<file path="src/rtl/branch_pkg.sv">
// Shared encodings for the branch resolver: funct3 branch codes, FSM states and the PC step.
`timescale 1ns/1ps
package branch_pkg;

  localparam logic [2:0] F3_BEQ  = 3'b000;
  localparam logic [2:0] F3_BNE  = 3'b001;
  localparam logic [2:0] F3_BLT  = 3'b100;
  localparam logic [2:0] F3_BGE  = 3'b101;
  localparam logic [2:0] F3_BLTU = 3'b110;
  localparam logic [2:0] F3_BGEU = 3'b111;

  localparam int PC_STEP = 4;

  localparam logic [31:0] COUNT_MAX = 32'hFFFF_FFFF;

  typedef enum logic [1:0] {
    IDLE   = 2'd0,
    RESULT = 2'd1,
    FLUSH  = 2'd2
  } state_t;

endpackage

</file>
<file path="src/rtl/branch_condition.sv">
// Combinational branch condition decode: funct3 plus comparator flags -> taken / illegal.
`timescale 1ns/1ps
module branch_condition
  import branch_pkg::*;
(
  input  logic [2:0] funct3,
  input  logic       flag_equal,
  input  logic       flag_greater,
  input  logic       flag_greater_unsigned,
  output logic       taken,
  output logic       illegal
);

  // NOTE: every output of a combinational block gets a default first, so no
  // path through the case leaves it unassigned and infers a latch.
  always_comb begin
    taken   = 1'b0;
    illegal = 1'b0;
    case (funct3)
      F3_BEQ:  taken = flag_equal;
      F3_BNE:  taken = !flag_equal;
      F3_BLT:  taken = !flag_greater && !flag_equal;
      F3_BGE:  taken = flag_greater || flag_equal;
      F3_BLTU: taken = !flag_greater_unsigned && !flag_equal;
      F3_BGEU: taken = flag_greater_unsigned || flag_equal;
      default: illegal = 1'b1;
    endcase
  end

endmodule

</file>
<file path="src/rtl/branch_resolver.sv">
// Registered branch resolver with valid/ready handshake and post-mispredict flush.
// Define BRANCH_RESOLVER_STATS_EN to enable the saturating branch/mispredict counters.
`timescale 1ns/1ps
module branch_resolver
  import branch_pkg::*;
#(
  parameter int WORDSIZE     = 64,
  parameter int FLUSH_CYCLES = 2
) (
  input  logic                clk,
  input  logic                reset_n,
  input  logic                in_valid,
  output logic                in_ready,
  input  logic [2:0]          funct3,
  input  logic [WORDSIZE-1:0] pc,
  input  logic [WORDSIZE-1:0] imm,
  input  logic                predicted_taken,
  input  logic                flag_equal,
  input  logic                flag_greater,
  input  logic                flag_greater_unsigned,
  output logic                out_valid,
  input  logic                out_ready,
  output logic                taken,
  output logic [WORDSIZE-1:0] target,
  output logic [WORDSIZE-1:0] next_pc,
  output logic                mispredict,
  output logic                illegal,
  output logic                flush,
  output logic [31:0]         branch_count,
  output logic [31:0]         mispredict_count
);

  localparam int CW         = (FLUSH_CYCLES > 1) ? $clog2(FLUSH_CYCLES) : 1;
  localparam int FLUSH_LOAD = (FLUSH_CYCLES > 0) ? FLUSH_CYCLES - 1 : 0;

  state_t          state, state_next;
  logic [CW-1:0]   cnt, cnt_next;
  logic            accept, out_fire;
  logic            taken_c, illegal_c;
  logic [WORDSIZE-1:0] target_c, step_c;

  branch_condition u_cond (
    .funct3               (funct3),
    .flag_equal           (flag_equal),
    .flag_greater         (flag_greater),
    .flag_greater_unsigned(flag_greater_unsigned),
    .taken                (taken_c),
    .illegal              (illegal_c)
  );

  // Handshake signals derive only from registered state, never from out_ready.
  assign in_ready  = (state == IDLE);
  assign out_valid = (state == RESULT);
  assign flush     = (state == FLUSH);
  assign accept    = in_valid && in_ready;
  assign out_fire  = out_valid && out_ready;

  assign target_c = pc + imm;
  assign step_c   = pc + WORDSIZE'(PC_STEP);

  always_comb begin
    state_next = state;
    cnt_next   = cnt;
    case (state)
      IDLE: if (in_valid) state_next = RESULT;
      RESULT: begin
        if (out_ready) begin
          if (mispredict && (FLUSH_CYCLES > 0)) begin
            state_next = FLUSH;
            cnt_next   = CW'(FLUSH_LOAD);
          end else begin
            state_next = IDLE;
          end
        end
      end
      FLUSH: begin
        if (cnt == '0) state_next = IDLE;
        else           cnt_next   = cnt - CW'(1);
      end
      default: state_next = IDLE;
    endcase
  end

  // NOTE: sequential state uses non-blocking assignments so every register
  // samples pre-edge values regardless of statement order.
  always_ff @(posedge clk or negedge reset_n) begin
    if (!reset_n) begin
      state <= IDLE;
      cnt   <= '0;
    end else begin
      state <= state_next;
      cnt   <= cnt_next;
    end
  end

  always_ff @(posedge clk or negedge reset_n) begin
    if (!reset_n) begin
      taken      <= 1'b0;
      illegal    <= 1'b0;
      mispredict <= 1'b0;
      target     <= '0;
      next_pc    <= '0;
    end else if (accept) begin
      taken      <= taken_c;
      illegal    <= illegal_c;
      mispredict <= taken_c ^ predicted_taken;
      target     <= target_c;
      next_pc    <= taken_c ? target_c : step_c;
    end
  end

`ifdef BRANCH_RESOLVER_STATS_EN
  always_ff @(posedge clk or negedge reset_n) begin
    if (!reset_n) begin
      branch_count     <= '0;
      mispredict_count <= '0;
    end else if (out_fire) begin
      if (branch_count != COUNT_MAX) branch_count <= branch_count + 32'd1;
      if (mispredict && (mispredict_count != COUNT_MAX))
        mispredict_count <= mispredict_count + 32'd1;
    end
  end
`else
  assign branch_count     = '0;
  assign mispredict_count = '0;
`endif

endmodule
</file>
<file path="config.mk">
export PLATFORM = ihp-sg13g2
export DESIGN_NAME = branch_resolver
export DESIGN_NICKNAME = d
export VERILOG_FILES = /design/src/rtl/branch_pkg.sv /design/src/rtl/branch_condition.sv /design/src/rtl/branch_resolver.sv
export SDC_FILE = /design/constraint.sdc
export NUM_CORES = 1
export LEC_CHECK = 0
export ABC_AREA = 1
export BUFFER_PORTS_ARGS = -buffer_cell sg13g2_buf_2
export CAP_MARGIN = 10
export CORE_AREA = 17 17 263 266
export DETAILED_ROUTE_END_ITERATION = 10
export DIE_AREA = 0 0 280 283
export PLACE_DENSITY_LB_ADDON = 0.1
export SLEW_MARGIN = 20
export SYNTH_ARGS = -nofsm -noshare
export SYNTH_HDL_FRONTEND = slang
export SYNTH_SLANG_ARGS = --single-unit
</file>
<file path="constraint.sdc">
create_clock -name clk -period 3.75 [get_ports clk]
set_clock_uncertainty 0.2 [all_clocks]
set_input_delay 0.1875 -clock clk [delete_from_list [all_inputs] [get_ports clk]]
set_output_delay 0.1875 -clock clk [all_outputs]
set_load 0.03 [all_outputs]
</file>
==> impl_summary.log, run 1 <==
INFO  metric routed-wl-metal3 = 26,200 um
INFO  metric place.gp.congestion = 0.566
INFO  metric timing.final.ws_setup = -0.188 ns
INFO  metric tapCellCount = 0
INFO  metric drt-metal2-wl = 28,100 um
INFO  metric route.detailed.wl_per_inst = 26.7 um
INFO  metric design.portCount = 337
INFO  metric initial_core_util = 29.9%
INFO  metric layout_min_cycle_time = 3.94 ns
INFO  metric timing.final.setup_violations = 2
INFO  metric timing.critical_path.depth = 53
INFO  metric cts_made_buffers = 49
INFO  metric core_area = 0.0603 mm2
INFO  metric finalHoldViolations = 0
INFO  metric final.setup.tns = -0.310 ns
INFO  metric leakage_power_figure = 2330 nW
INFO  metric drt_iter0_drc = 374
INFO  metric tritoncts = built
INFO  metric drt_wl_total = 55,400 um
INFO  metric power_per_cell_area = 303 mW/mm2
INFO  metric route.antenna.remaining_nets = 0
INFO  metric reg2reg_setup_slack = 1.04 ns
INFO  metric grt_start_max_net_pins = 17
INFO  metric die_w = 280 um
INFO  metric grt_overflow = 0
INFO  metric worstSetupEndpoint = next_pc[18]
INFO  metric netlist_area = 0.0180 mm2
INFO  metric maxCapViolCount = 0
INFO  metric clock_path_buffers = 3
INFO  metric number_of_antenna_violations_at_the_first_check_in_global_routing = 0
INFO  metric fraction_of_layout_instances_using_a_drive_strength_above_1 = 21.2%
INFO  metric holdWs = 0.0119 ns
INFO  metric number_of_max_fanout_violations_in_the_final_report = 1
INFO  metric synthesis.area_per_instance = 11.9 um2
INFO  metric grt.total_usage = 8.83%
INFO  metric clock_sinks = 134
INFO  metric syn_inst = 1,507
INFO  metric worst_ep_arrival_time = 3.98 ns
INFO  metric layout.cells.most_common_list = buf_2 (277), nand2_1 (244), nor2_1 (218), buf_1 (176), inv_1 (171)
INFO  metric fp.dieH = 283 um
INFO  metric grt_pass1_vias = 11,491
INFO  metric crit_family = buffers and inverters
INFO  metric run_status = complete, but fails checks
INFO  metric slew_violations = 0
INFO  metric min_path_type = in -> reg
INFO  metric worst_setup_hold_path_clk_slew = 0.03 ns
INFO  metric ir_worst_vdd = 0.0136 V
INFO  metric timing.critical_path.slowest_stage_cell = nor4_2
INFO  metric first_pass_iters = 4
INFO  metric ctsRootBufferMaster = buf_8
INFO  metric vias_per_cell = 5.39
INFO  metric end_kind = flip-flop
INFO  metric layout.cells.most_common = buf_2
INFO  metric cts_htree_levels = 5
INFO  metric critical_path.startpoint_type = input port
INFO  metric timing.critical_path.required = 3.80 ns
INFO  metric rsz0062_at_grt = yes
INFO  metric routed-via-count = 11,182
INFO  metric rows = 65
INFO  metric placement.io_buffers = 272
INFO  metric final_net_count = 2,210
INFO  metric yosys.cell_types.count = 37
INFO  metric layout-area-overhead-vs-synth = 38.5%
INFO  metric antenna-diode-count = 0
INFO  metric cp_bufs_invs = 38
INFO  metric worst_slew_margin_rel = 80.0%
INFO  metric register_bit_total_from_synthesis = 134
INFO  metric final_cell_count_no_fill = 2,075
INFO  metric reg2reg_depth = 8
INFO  metric metal4RoutedLength = 1130 um
INFO  metric synthesis.yosys.warnings = 1
INFO  metric criticalPathCategory = in -> reg
INFO  metric critPathLaunch = pc[2]
INFO  metric clkLatencyLatePin = 0.38 ns
INFO  metric placedCellCount = 1,854
INFO  metric synth_seq_area_share = 36.5%
INFO  metric dieArea = 0.0792 mm2
INFO  metric global_route_wire_length_before_repair = 80,100 um
INFO  metric post-route-period-util = 105%
INFO  metric clock.fmax = 254 MHz
INFO  metric worst_r2r_dst = next_pc[0]
INFO  metric detailed_place_hpwl = 45,100 um
INFO  metric reg2reg_from = state[1]
INFO  metric max_slew.worst_pin.slew = 0.502 ns
INFO  metric crit_path_max_fanout = 3
INFO  metric timing.critical_path.slowest_cell_delay = 0.23 ns
INFO  metric worst_path_most_repeated_cell = buf_1
INFO  metric violated_checks = max-fanout violations, negative setup slack
INFO  metric total_drc_errors_in_the_routed_layout = 0
[area by class of cell]
type	count	area, um2
clock buffer	49	1500
clock inverter	6	32.7
fill	3969	35300
inverter	172	960
multi-input combinational	1092	9850
sequential	134	6560
tie	64	464
timing repair buffer	558	5560
[synthesized netlist by cell type (all sizes together)]
master / number / area (um2)
a21o: 2 / 25.4
and2: 9 / 81.6
nor2: 234 / 1740
xor2: 13 / 189
a221oi: 5 / 72.6
nor3: 51 / 492
nand3b: 1 / 12.7
nand4: 5 / 54.4
buf: 108 / 880
nor4: 6 / 76.2
and3: 2 / 25.4
nor2b: 40 / 377
xnor2: 45 / 653
a21oi: 171 / 1570
nand3: 60 / 544
or2: 6 / 58.1
mux2: 3 / 54.4
nand2b: 42 / 392
inv: 172 / 953
nand2: 294 / 2190
a22oi: 31 / 336
o21ai: 72 / 653
tielo: 1 / 7.26
dfrbpq: 134 / 6560
[routing by layer]
| metal | share of wire [%] | GRT usage, % |
|---|---|---|
| Metal5 | 0 | 0 |
| Metal4 | 2.0 | 0.0800 |
| Metal2 | 51 | 19.9 |
| Metal3 | 47 | 15.6 |
[flip-flops by register name, summed over array words and instances (netlist names)]
name / flops
taken: 1
cnt: 1
mispredict: 1
next_pc: 64
target: 64
illegal: 1
state: 2
[power by group]
| part | switching, mW | total [mW] | internal [mW] |
|---|---|---|---|
| Combinational | 1.66 | 2.58 | 0.924 |
| Sequential | 0.283 | 3.15 | 2.86 |
| Clock | 0.562 | 1.83 | 1.27 |
[tightest hold or removal path, delay by kind of cell]
kind                      cells  cell delay (ns)
xor gates and xnor gates      1             0.11
and+or+nand+nor               3             0.17
buffers and inverters         1             0.06
[repair_timing]
action                                  CTS  global route
setup buffers                             0            70
endpoints found under the hold margin    76             0
hold buffers                            106             0
endpoints found under the setup margin    0            39
resized for setup                         0            76
[how the worst min path moves through the flow]
stage	startpoint	end	slack [ns]	cells after the start
floorplan	cnt	state[1]	0.07	2
global placement	cnt	state[1]	0.08	2
detailed placement	illegal	illegal	0.09	2
CTS	imm[63]	next_pc[63]	0.0003	5
global route	imm[63]	target[63]	0.01	5
finish	imm[63]	next_pc[63]	0.01	5
[kinds of logic after synthesis]
kind of cell    share of synthesized area, %
compound gates                          14.8
xor+xnor                                4.68
buf+inv                                 10.2
flops                                   36.5
mux                                    0.302
other cells                           0.0403
simple gates                            33.6
[per-stage QoR]
stage / cell area, um2 / setup WS (ns) / power, mW / utilization (%)
after global routing: 24900 / -0.472 / 7.98 / 41.4
after detailed placement: 20900 / -0.0582 / 5.66 / 34.7
after CTS: 24200 / 0.0235 / 7.63 / 40.2
final: 24900 / -0.188 / 7.56 / 41.4
after floorplan: 18500 / 0.165 / 4.58 / -
after global placement: 20900 / -0.0338 / 5.66 / 34.7
Note: power is estimated with default switching activity, not from simulation.
==> run 2: changes to the inputs <==
--- a/config.mk
+++ b/config.mk
@@ -7,7 +7,8 @@
 export LEC_CHECK = 0
 export ABC_AREA = 1
 export BUFFER_PORTS_ARGS = -buffer_cell sg13g2_buf_2
-export CAP_MARGIN = 10
+export CELL_PAD_IN_SITES_DETAIL_PLACEMENT = 1
+export CELL_PAD_IN_SITES_GLOBAL_PLACEMENT = 1
 export CORE_AREA = 17 17 263 266
 export DETAILED_ROUTE_END_ITERATION = 10
 export DIE_AREA = 0 0 280 283
==> run 2 against run 1 <==
Against the previous run: the run ends with max-fanout violations unresolved; critical path depth decreased by 10; wire length increased by 5.0%; core utilization decreased by 0.93 points; combinational power about the same; via count decreased by 0.61%; non-clock buffer count decreased by 31; sequential share of layout area increased by 0.60 points; cell count decreased by 1.5%; global-route usage increased by 0.42 points; largest power group unchanged; total power increased by 0.13%; die area unchanged.
==> impl_summary.log, run 2 (synthesized netlist as in run 1, its figures left out) <==
INFO  metric reg2reg_setup_slack = 1.11 ns
INFO  metric route.antenna.remaining_nets = 0
INFO  metric critPathLaunch = pc[8]
INFO  metric die_w = 280 um
INFO  metric core_area = 0.0603 mm2
INFO  metric detailed_place_hpwl = 48,000 um
INFO  metric grt_overflow = 0
INFO  metric clock_path_buffers = 3
INFO  metric holdWs = 0.0172 ns
INFO  metric crit_path_max_fanout = 3
INFO  metric power.share.combinational = 34.1%
INFO  metric min_path_type = in -> reg
INFO  metric worst_r2r_dst = next_pc[0]
INFO  metric layout_min_cycle_time = 3.74 ns
INFO  metric dieArea = 0.0792 mm2
INFO  metric layout.cells.most_common = buf_2
INFO  metric design.portCount = 337
INFO  metric post-route-period-util = 99.7%
INFO  metric leakage_power_figure = 2190 nW
INFO  metric fp.dieH = 283 um
INFO  metric first_pass_iters = 4
INFO  metric violated_checks = max-fanout violations
INFO  metric drt-metal2-wl = 30,900 um
INFO  metric placedCellCount = 1,857
INFO  metric number_of_antenna_violations_at_the_first_check_in_global_routing = 0
INFO  metric worst_ep_arrival_time = 3.78 ns
INFO  metric global_route_wire_length_before_repair = 84,200 um
INFO  metric layout.cells.most_common_list = buf_2 (272), nand2_1 (243), nor2_1 (223), inv_1 (173), a21oi_1 (168)
INFO  metric power.share.clock = 24.4%
INFO  metric seqPwrFrac = 41.6%
INFO  metric worst_setup_hold_path_clk_slew = 0.03 ns
INFO  metric fraction_of_layout_instances_using_a_drive_strength_above_1 = 20.0%
INFO  metric routed-via-count = 11,114
INFO  metric drt_wl_total = 58,200 um
INFO  metric max_slew.worst_pin.slew = 0.420 ns
INFO  metric grt_start_max_net_pins = 17
INFO  metric antenna-diode-count = 0
INFO  metric final.setup.tns = 0 ns
INFO  metric timing.final.ws_setup = 0.00998 ns
INFO  metric finalHoldViolations = 0
INFO  metric timing.critical_path.required = 3.79 ns
INFO  metric tritoncts = built
INFO  metric reg.largest.list = next_pc x64, target x64, state x2
INFO  metric worstSetupEndpoint = next_pc[18]
INFO  metric worst_path_most_repeated_cell = buf_1
INFO  metric clock.fmax = 267 MHz
INFO  metric number_of_max_fanout_violations_in_the_final_report = 1
INFO  metric cts_made_buffers = 49
INFO  metric clock_sinks = 134
INFO  metric total_drc_errors_in_the_routed_layout = 0
INFO  metric layout-area-overhead-vs-synth = 35.4%
INFO  metric ir_worst_vdd = 0.00799 V
INFO  metric metal4RoutedLength = 651 um
INFO  metric timing.critical_path.slowest_cell_delay = 0.37 ns
INFO  metric grt_pass1_vias = 11,784
INFO  metric tapCellCount = 0
INFO  metric route.detailed.wl_per_inst = 28.5 um
INFO  metric rows = 65
INFO  metric final_net_count = 2,179
INFO  metric place_worst_setup_slack = -0.112 ns
INFO  metric place.gp.congestion = 0.565
INFO  metric routed-wl-metal3 = 26,600 um
INFO  metric run_status = complete, but fails checks
INFO  metric nFillCells = 4,542
INFO  metric power_switching_share = 33.6%
INFO  metric vias_per_cell = 5.44
INFO  metric critical_path.startpoint_type = input port
INFO  metric end_kind = flip-flop
INFO  metric p_switching = 2.54 mW
INFO  metric reg2reg_from = state[1]
INFO  metric slew_violations = 0
INFO  metric criticalPathCategory = in -> reg
INFO  metric cts_htree_levels = 5
INFO  metric initial_core_util = 29.9%
INFO  metric placement.io_buffers = 272
INFO  metric grt.total_usage = 9.25%
INFO  metric clkLatencyLatePin = 0.37 ns
INFO  metric maxCapViolCount = 0
INFO  metric intPower = 5.03 mW
INFO  metric timing.final.setup_violations = 0
INFO  metric timing.critical_path.slowest_stage_cell = dlygate4sd3_1
INFO  metric worst_slew_margin_rel = 83.2%
INFO  metric reg2reg_depth = 10
INFO  metric power_per_cell_area = 311 mW/mm2
INFO  metric ctsRootBufferMaster = buf_8
INFO  metric final_cell_count_no_fill = 2,044
INFO  metric drt_iter0_drc = 407
==> run 2: cell count changes in the layout (fill, tap and decap cells not counted), moves of 2 or more <==
cell | previous run | this run
dlygate4sd3_1 | 96 | 85
buf_1 | 176 | 167
nor3_1 | 38 | 46
nor3_2 | 13 | 5
a21oi_1 | 162 | 168
a21oi_2 | 9 | 3
buf_2 | 277 | 272
nor2_1 | 218 | 223
nor2_2 | 16 | 11
buf_8 | 37 | 33
inv_1 | 171 | 173
==> run 2: how the worst min path moves through the flow <==
| stage | startpoint | endpoint | slack [ns] | cells past startpoint |
|---|---|---|---|---|
| CTS | imm[60] | next_pc[60] | 0.0006 | 6 |
| finish | imm[60] | next_pc[60] | 0.02 | 6 |
| global route | imm[60] | next_pc[60] | 0.03 | 6 |
| detailed placement | cnt | state[1] | 0.09 | 2 |
| global placement | illegal | illegal | 0.08 | 2 |
| floorplan | cnt | state[1] | 0.07 | 2 |
==> run 2: layout make-up <==
cell class | instances | area [um2] | area share, %
sequential | 134 | 6560 | 26.9
inverter | 172 | 953 | 3.91
clock buffer | 49 | 1500 | 6.17
clock inverter | 6 | 32.7 | 0.134
timing repair buffer | 527 | 5110 | 21.0
tie | 64 | 464 | 1.91
multi-input combinational | 1092 | 9750 | 40.0
==> run 2: metal layers <==
metal   up-vias  track usage [%]
Metal1     5883                -
Metal2     5146             21.8
Metal3       83             15.7
Metal4        2                0
Metal5        -                0
==> run 2: per-stage QoR <==
step / cell area, um2 / power [mW] / utilization (%)
2_1_floorplan: 18500 / 4.58 / -
3_3_place_gp: 20900 / 5.66 / 34.7
3_5_place_dp: 20900 / 5.69 / 34.7
4_1_cts: 23900 / 7.64 / 39.7
5_1_grt: 24400 / 7.99 / 40.4
6_report: 24400 / 7.57 / 40.4
==> run 2: power groups by stage <==
stage / Sequential (mW) / Clock (mW) / Combinational [mW]
after floorplan: 3.66 / 0 / 0.921
after global placement: 3.17 / 0 / 2.49
after detailed placement: 3.17 / 0 / 2.53
after CTS: 3.16 / 1.87 / 2.61
after global routing: 3.21 / 1.95 / 2.82
final: 3.15 / 1.84 / 2.58
==> run 2: timing repair <==
item	4_1_cts	5_1_grt
endpoints found under the hold margin	75	0
hold buffers	87	0
setup buffers	0	49
resized for setup	0	42
setup endpoints to repair	0	34
==> run 2: worst max-delay path: cells and delay by family <==
family,cells,cell delay [ns]
and+or+nand+nor,10,0.78
buffers and inverters,31,2.69
AOI/OAI and AO/OA,2,0.10
==> run 3: changes to the inputs <==
--- a/config.mk
+++ b/config.mk
@@ -9,9 +9,10 @@
 export BUFFER_PORTS_ARGS = -buffer_cell sg13g2_buf_2
 export CELL_PAD_IN_SITES_DETAIL_PLACEMENT = 1
 export CELL_PAD_IN_SITES_GLOBAL_PLACEMENT = 1
-export CORE_AREA = 17 17 263 266
+export CORE_AREA = 20 20 245 248
+export CTS_BUF_LIST = sg13g2_buf_8
 export DETAILED_ROUTE_END_ITERATION = 10
-export DIE_AREA = 0 0 280 283
+export DIE_AREA = 0 0 265 268
 export PLACE_DENSITY_LB_ADDON = 0.1
 export SLEW_MARGIN = 20
 export SYNTH_ARGS = -nofsm -noshare
==> run 3 against run 2 <==
Against the previous run: the run still ends with max-fanout violations unresolved; sequential power barely moved; clock-buffer cell count is the same; first-iteration DRC count rose by 5.9%; hold slack improved by 0.0022 ns; register-to-register slack gained 0.49 ns; combinational power is 3% lower; critical path type unchanged; critical path depth decreased by 7; sequential cell count unchanged.
==> impl_summary.log, run 3 (synthesized netlist as in run 1, its figures left out) <==
INFO  metric grt_pass1_vias = 11,583
INFO  metric power_per_cell_area = 309 mW/mm2
INFO  metric intPower = 4.67 mW
INFO  metric tritoncts = built
INFO  metric ctsRootBufferMaster = buf_8
INFO  metric reg.largest.list = next_pc x64, target x64, state x2
INFO  metric placedCellCount = 1,845
INFO  metric layout_min_cycle_time = 3.53 ns
INFO  metric worst_slew_margin_rel = 80.4%
INFO  metric clock_sinks = 134
INFO  metric grt_overflow = 0
INFO  metric tapCellCount = 0
INFO  metric die_w = 265 um
INFO  metric place.gp.congestion = 0.562
INFO  metric number_of_antenna_violations_at_the_first_check_in_global_routing = 0
INFO  metric final_core_utilization = 46.2%
INFO  metric global_route_wire_length_before_repair = 82,700 um
INFO  metric reg2reg_depth = 9
INFO  metric placement.io_buffers = 272
INFO  metric grt_start_max_net_pins = 17
INFO  metric drt_iter0_drc = 431
INFO  metric vias_per_cell = 5.51
INFO  metric post-route-period-util = 94.2%
INFO  metric clkLatencyLatePin = 0.30 ns
INFO  metric timing.critical_path.required = 3.74 ns
INFO  metric ir_worst_vdd = 0.00843 V
INFO  metric timing.final.setup_violations = 0
INFO  metric number_of_max_fanout_violations_in_the_final_report = 1
INFO  metric critical_path.startpoint_type = input port
INFO  metric final_net_count = 2,106
INFO  metric fraction_of_layout_instances_using_a_drive_strength_above_1 = 21.2%
INFO  metric post-route-cell-area = 0.0231 mm2
INFO  metric nFillCells = 3,849
INFO  metric initial_core_util = 35.9%
INFO  metric cts_made_buffers = 49
INFO  metric run_status = complete, but fails checks
INFO  metric p_switching = 2.47 mW
INFO  metric placed_cell_area = 0.0209 mm2
INFO  metric power_switching_share = 34.5%
INFO  metric routed-via-count = 10,852
INFO  metric criticalPathCategory = in -> reg
INFO  metric cts_htree_levels = 5
INFO  metric fp.dieH = 268 um
INFO  metric timing.critical_path.slowest_cell_delay = 0.22 ns
INFO  metric layout.cells.most_common = buf_2
INFO  metric hold-path-cell-count = 5
INFO  metric final_cell_count_no_fill = 1,971
INFO  metric drt_wl_total = 55,900 um
INFO  metric grt.total_usage = 10.1%
INFO  metric maxCapViolCount = 0
INFO  metric power.share.clock = 20.7%
INFO  metric layout-area-overhead-vs-synth = 28.5%
INFO  metric leakage_power_figure = 1600 nW
INFO  metric min_delay_worst_endpoint = next_pc[20]
INFO  metric worst_r2r_dst = next_pc[0]
INFO  metric worst_setup_hold_path_clk_slew = 0.03 ns
INFO  metric clock_path_buffers = 3
INFO  metric layout.cells.most_common_list = buf_2 (272), nand2_1 (243), nor2_1 (219), inv_1 (170), a21oi_1 (168)
INFO  metric crit_path_max_fanout = 3
INFO  metric seqPwrFrac = 44.2%
INFO  metric total_power = 7.14 mW
INFO  metric route.antenna.remaining_nets = 0
INFO  metric timing.critical_path.slowest_stage_cell = nor4_2
INFO  metric max_slew.worst_pin.slew = 0.490 ns
INFO  metric first_pass_iters = 4
INFO  metric total_drc_errors_in_the_routed_layout = 0
INFO  metric power.share.combinational = 35.2%
INFO  metric worst_path_most_repeated_cell = nand2_2
INFO  metric reg2reg_setup_slack = 1.60 ns
INFO  metric min_path_type = in -> reg
INFO  metric detailed_place_hpwl = 46,900 um
INFO  metric antenna-diode-count = 0
INFO  metric rows = 59
INFO  metric final.setup.tns = 0 ns
INFO  metric reg2reg_from = state[1]
INFO  metric end_kind = flip-flop
INFO  metric clock.fmax = 283 MHz
INFO  metric violated_checks = max-fanout violations
INFO  metric finalHoldViolations = 0
INFO  metric worst_ep_arrival_time = 3.52 ns
INFO  metric design.portCount = 337
INFO  metric worst_hold_startpoint = pc[20]
INFO  metric core_area = 0.0501 mm2
INFO  metric dieArea = 0.0710 mm2
INFO  metric slew_violations = 0
INFO  metric route.detailed.wl_per_inst = 28.3 um
==> run 3: cell count changes in the layout (fill, tap and decap cells not counted) <==
cell           previous run  this run
dlygate4sd3_1            85        38
buf_1                   167       140
buf_8                    33        52
buf_16                   16         0
nor2_1                  223       219
nor2_2                   11        15
inv_1                   173       170
inv_2                     3         6
buf_4                     1         0
dlygate4sd2_1             2         1
==> run 3: area by class of cell <==
class | count | area, um2 | share of cell area [%]
Tie cell | 64 | 464 | 2.01
Clock buffer | 49 | 1160 | 5.00
Timing Repair Buffer | 454 | 4190 | 18.1
Inverter | 172 | 958 | 4.14
Sequential cell | 134 | 6560 | 28.4
Clock inverter | 6 | 32.7 | 0.141
Multi-Input combinational cell | 1092 | 9760 | 42.2
==> run 3: power groups by stage <==
stage          combinational [mW]  sequential (mW)  clock, mW
2_1_floorplan               0.921             3.66          0
3_3_place_gp                 2.46             3.18          0
3_5_place_dp                 2.51             3.17          0
4_1_cts                      2.54             3.17       1.49
5_1_grt                      2.76             3.22       1.56
6_report                     2.51             3.15       1.48
==> run 3: repair_timing <==
action,CTS,global route
endpoints found under the hold margin,40,0
endpoints found under the setup margin,0,38
hold buffers,40,0
setup buffers,0,33
resized for setup,0,51
==> run 3: layer usage <==
layer	GRT usage [%]	wire (um)	vias to the layer above
Metal1	-	-	5747
Metal2	24.2	29900	4993
Metal3	16.7	25200	112
Metal4	0.102	858	0
Metal5	0	0	-
==> run 3: worst max-delay path, delay by kind of cell <==
family | cells | cell delay (ns)
and+or+nand+nor | 30 | 2.93
buffers and inverters | 4 | 0.24
AOI/OAI and AO/OA | 2 | 0.17
==> run 3: per-stage QoR <==
| stage | hold slack (ns) | worst slack [ns] |
|---|---|---|
| after floorplan | 0.0714 | 0.165 |
| after global placement | 0.0761 | -0.0494 |
| after detailed placement | 0.0854 | -0.155 |
| after CTS | 0.00103 | 0.000384 |
| after global routing | 0.0200 | -0.100 |
| final | 0.0193 | 0.217 |
==> run 3: how the worst max path moves through the flow <==
stage                from     endpoint  slack [ns]  cells after the start
global placement    pc[2]  next_pc[63]       -0.05                     35
finish              pc[4]  next_pc[63]        0.22                     36
floorplan           pc[2]  next_pc[61]        0.16                     41
detailed placement  pc[2]  next_pc[63]       -0.15                     35
global route        pc[4]  next_pc[63]       -0.10                     36
CTS                 pc[0]   target[63]      0.0004                     45
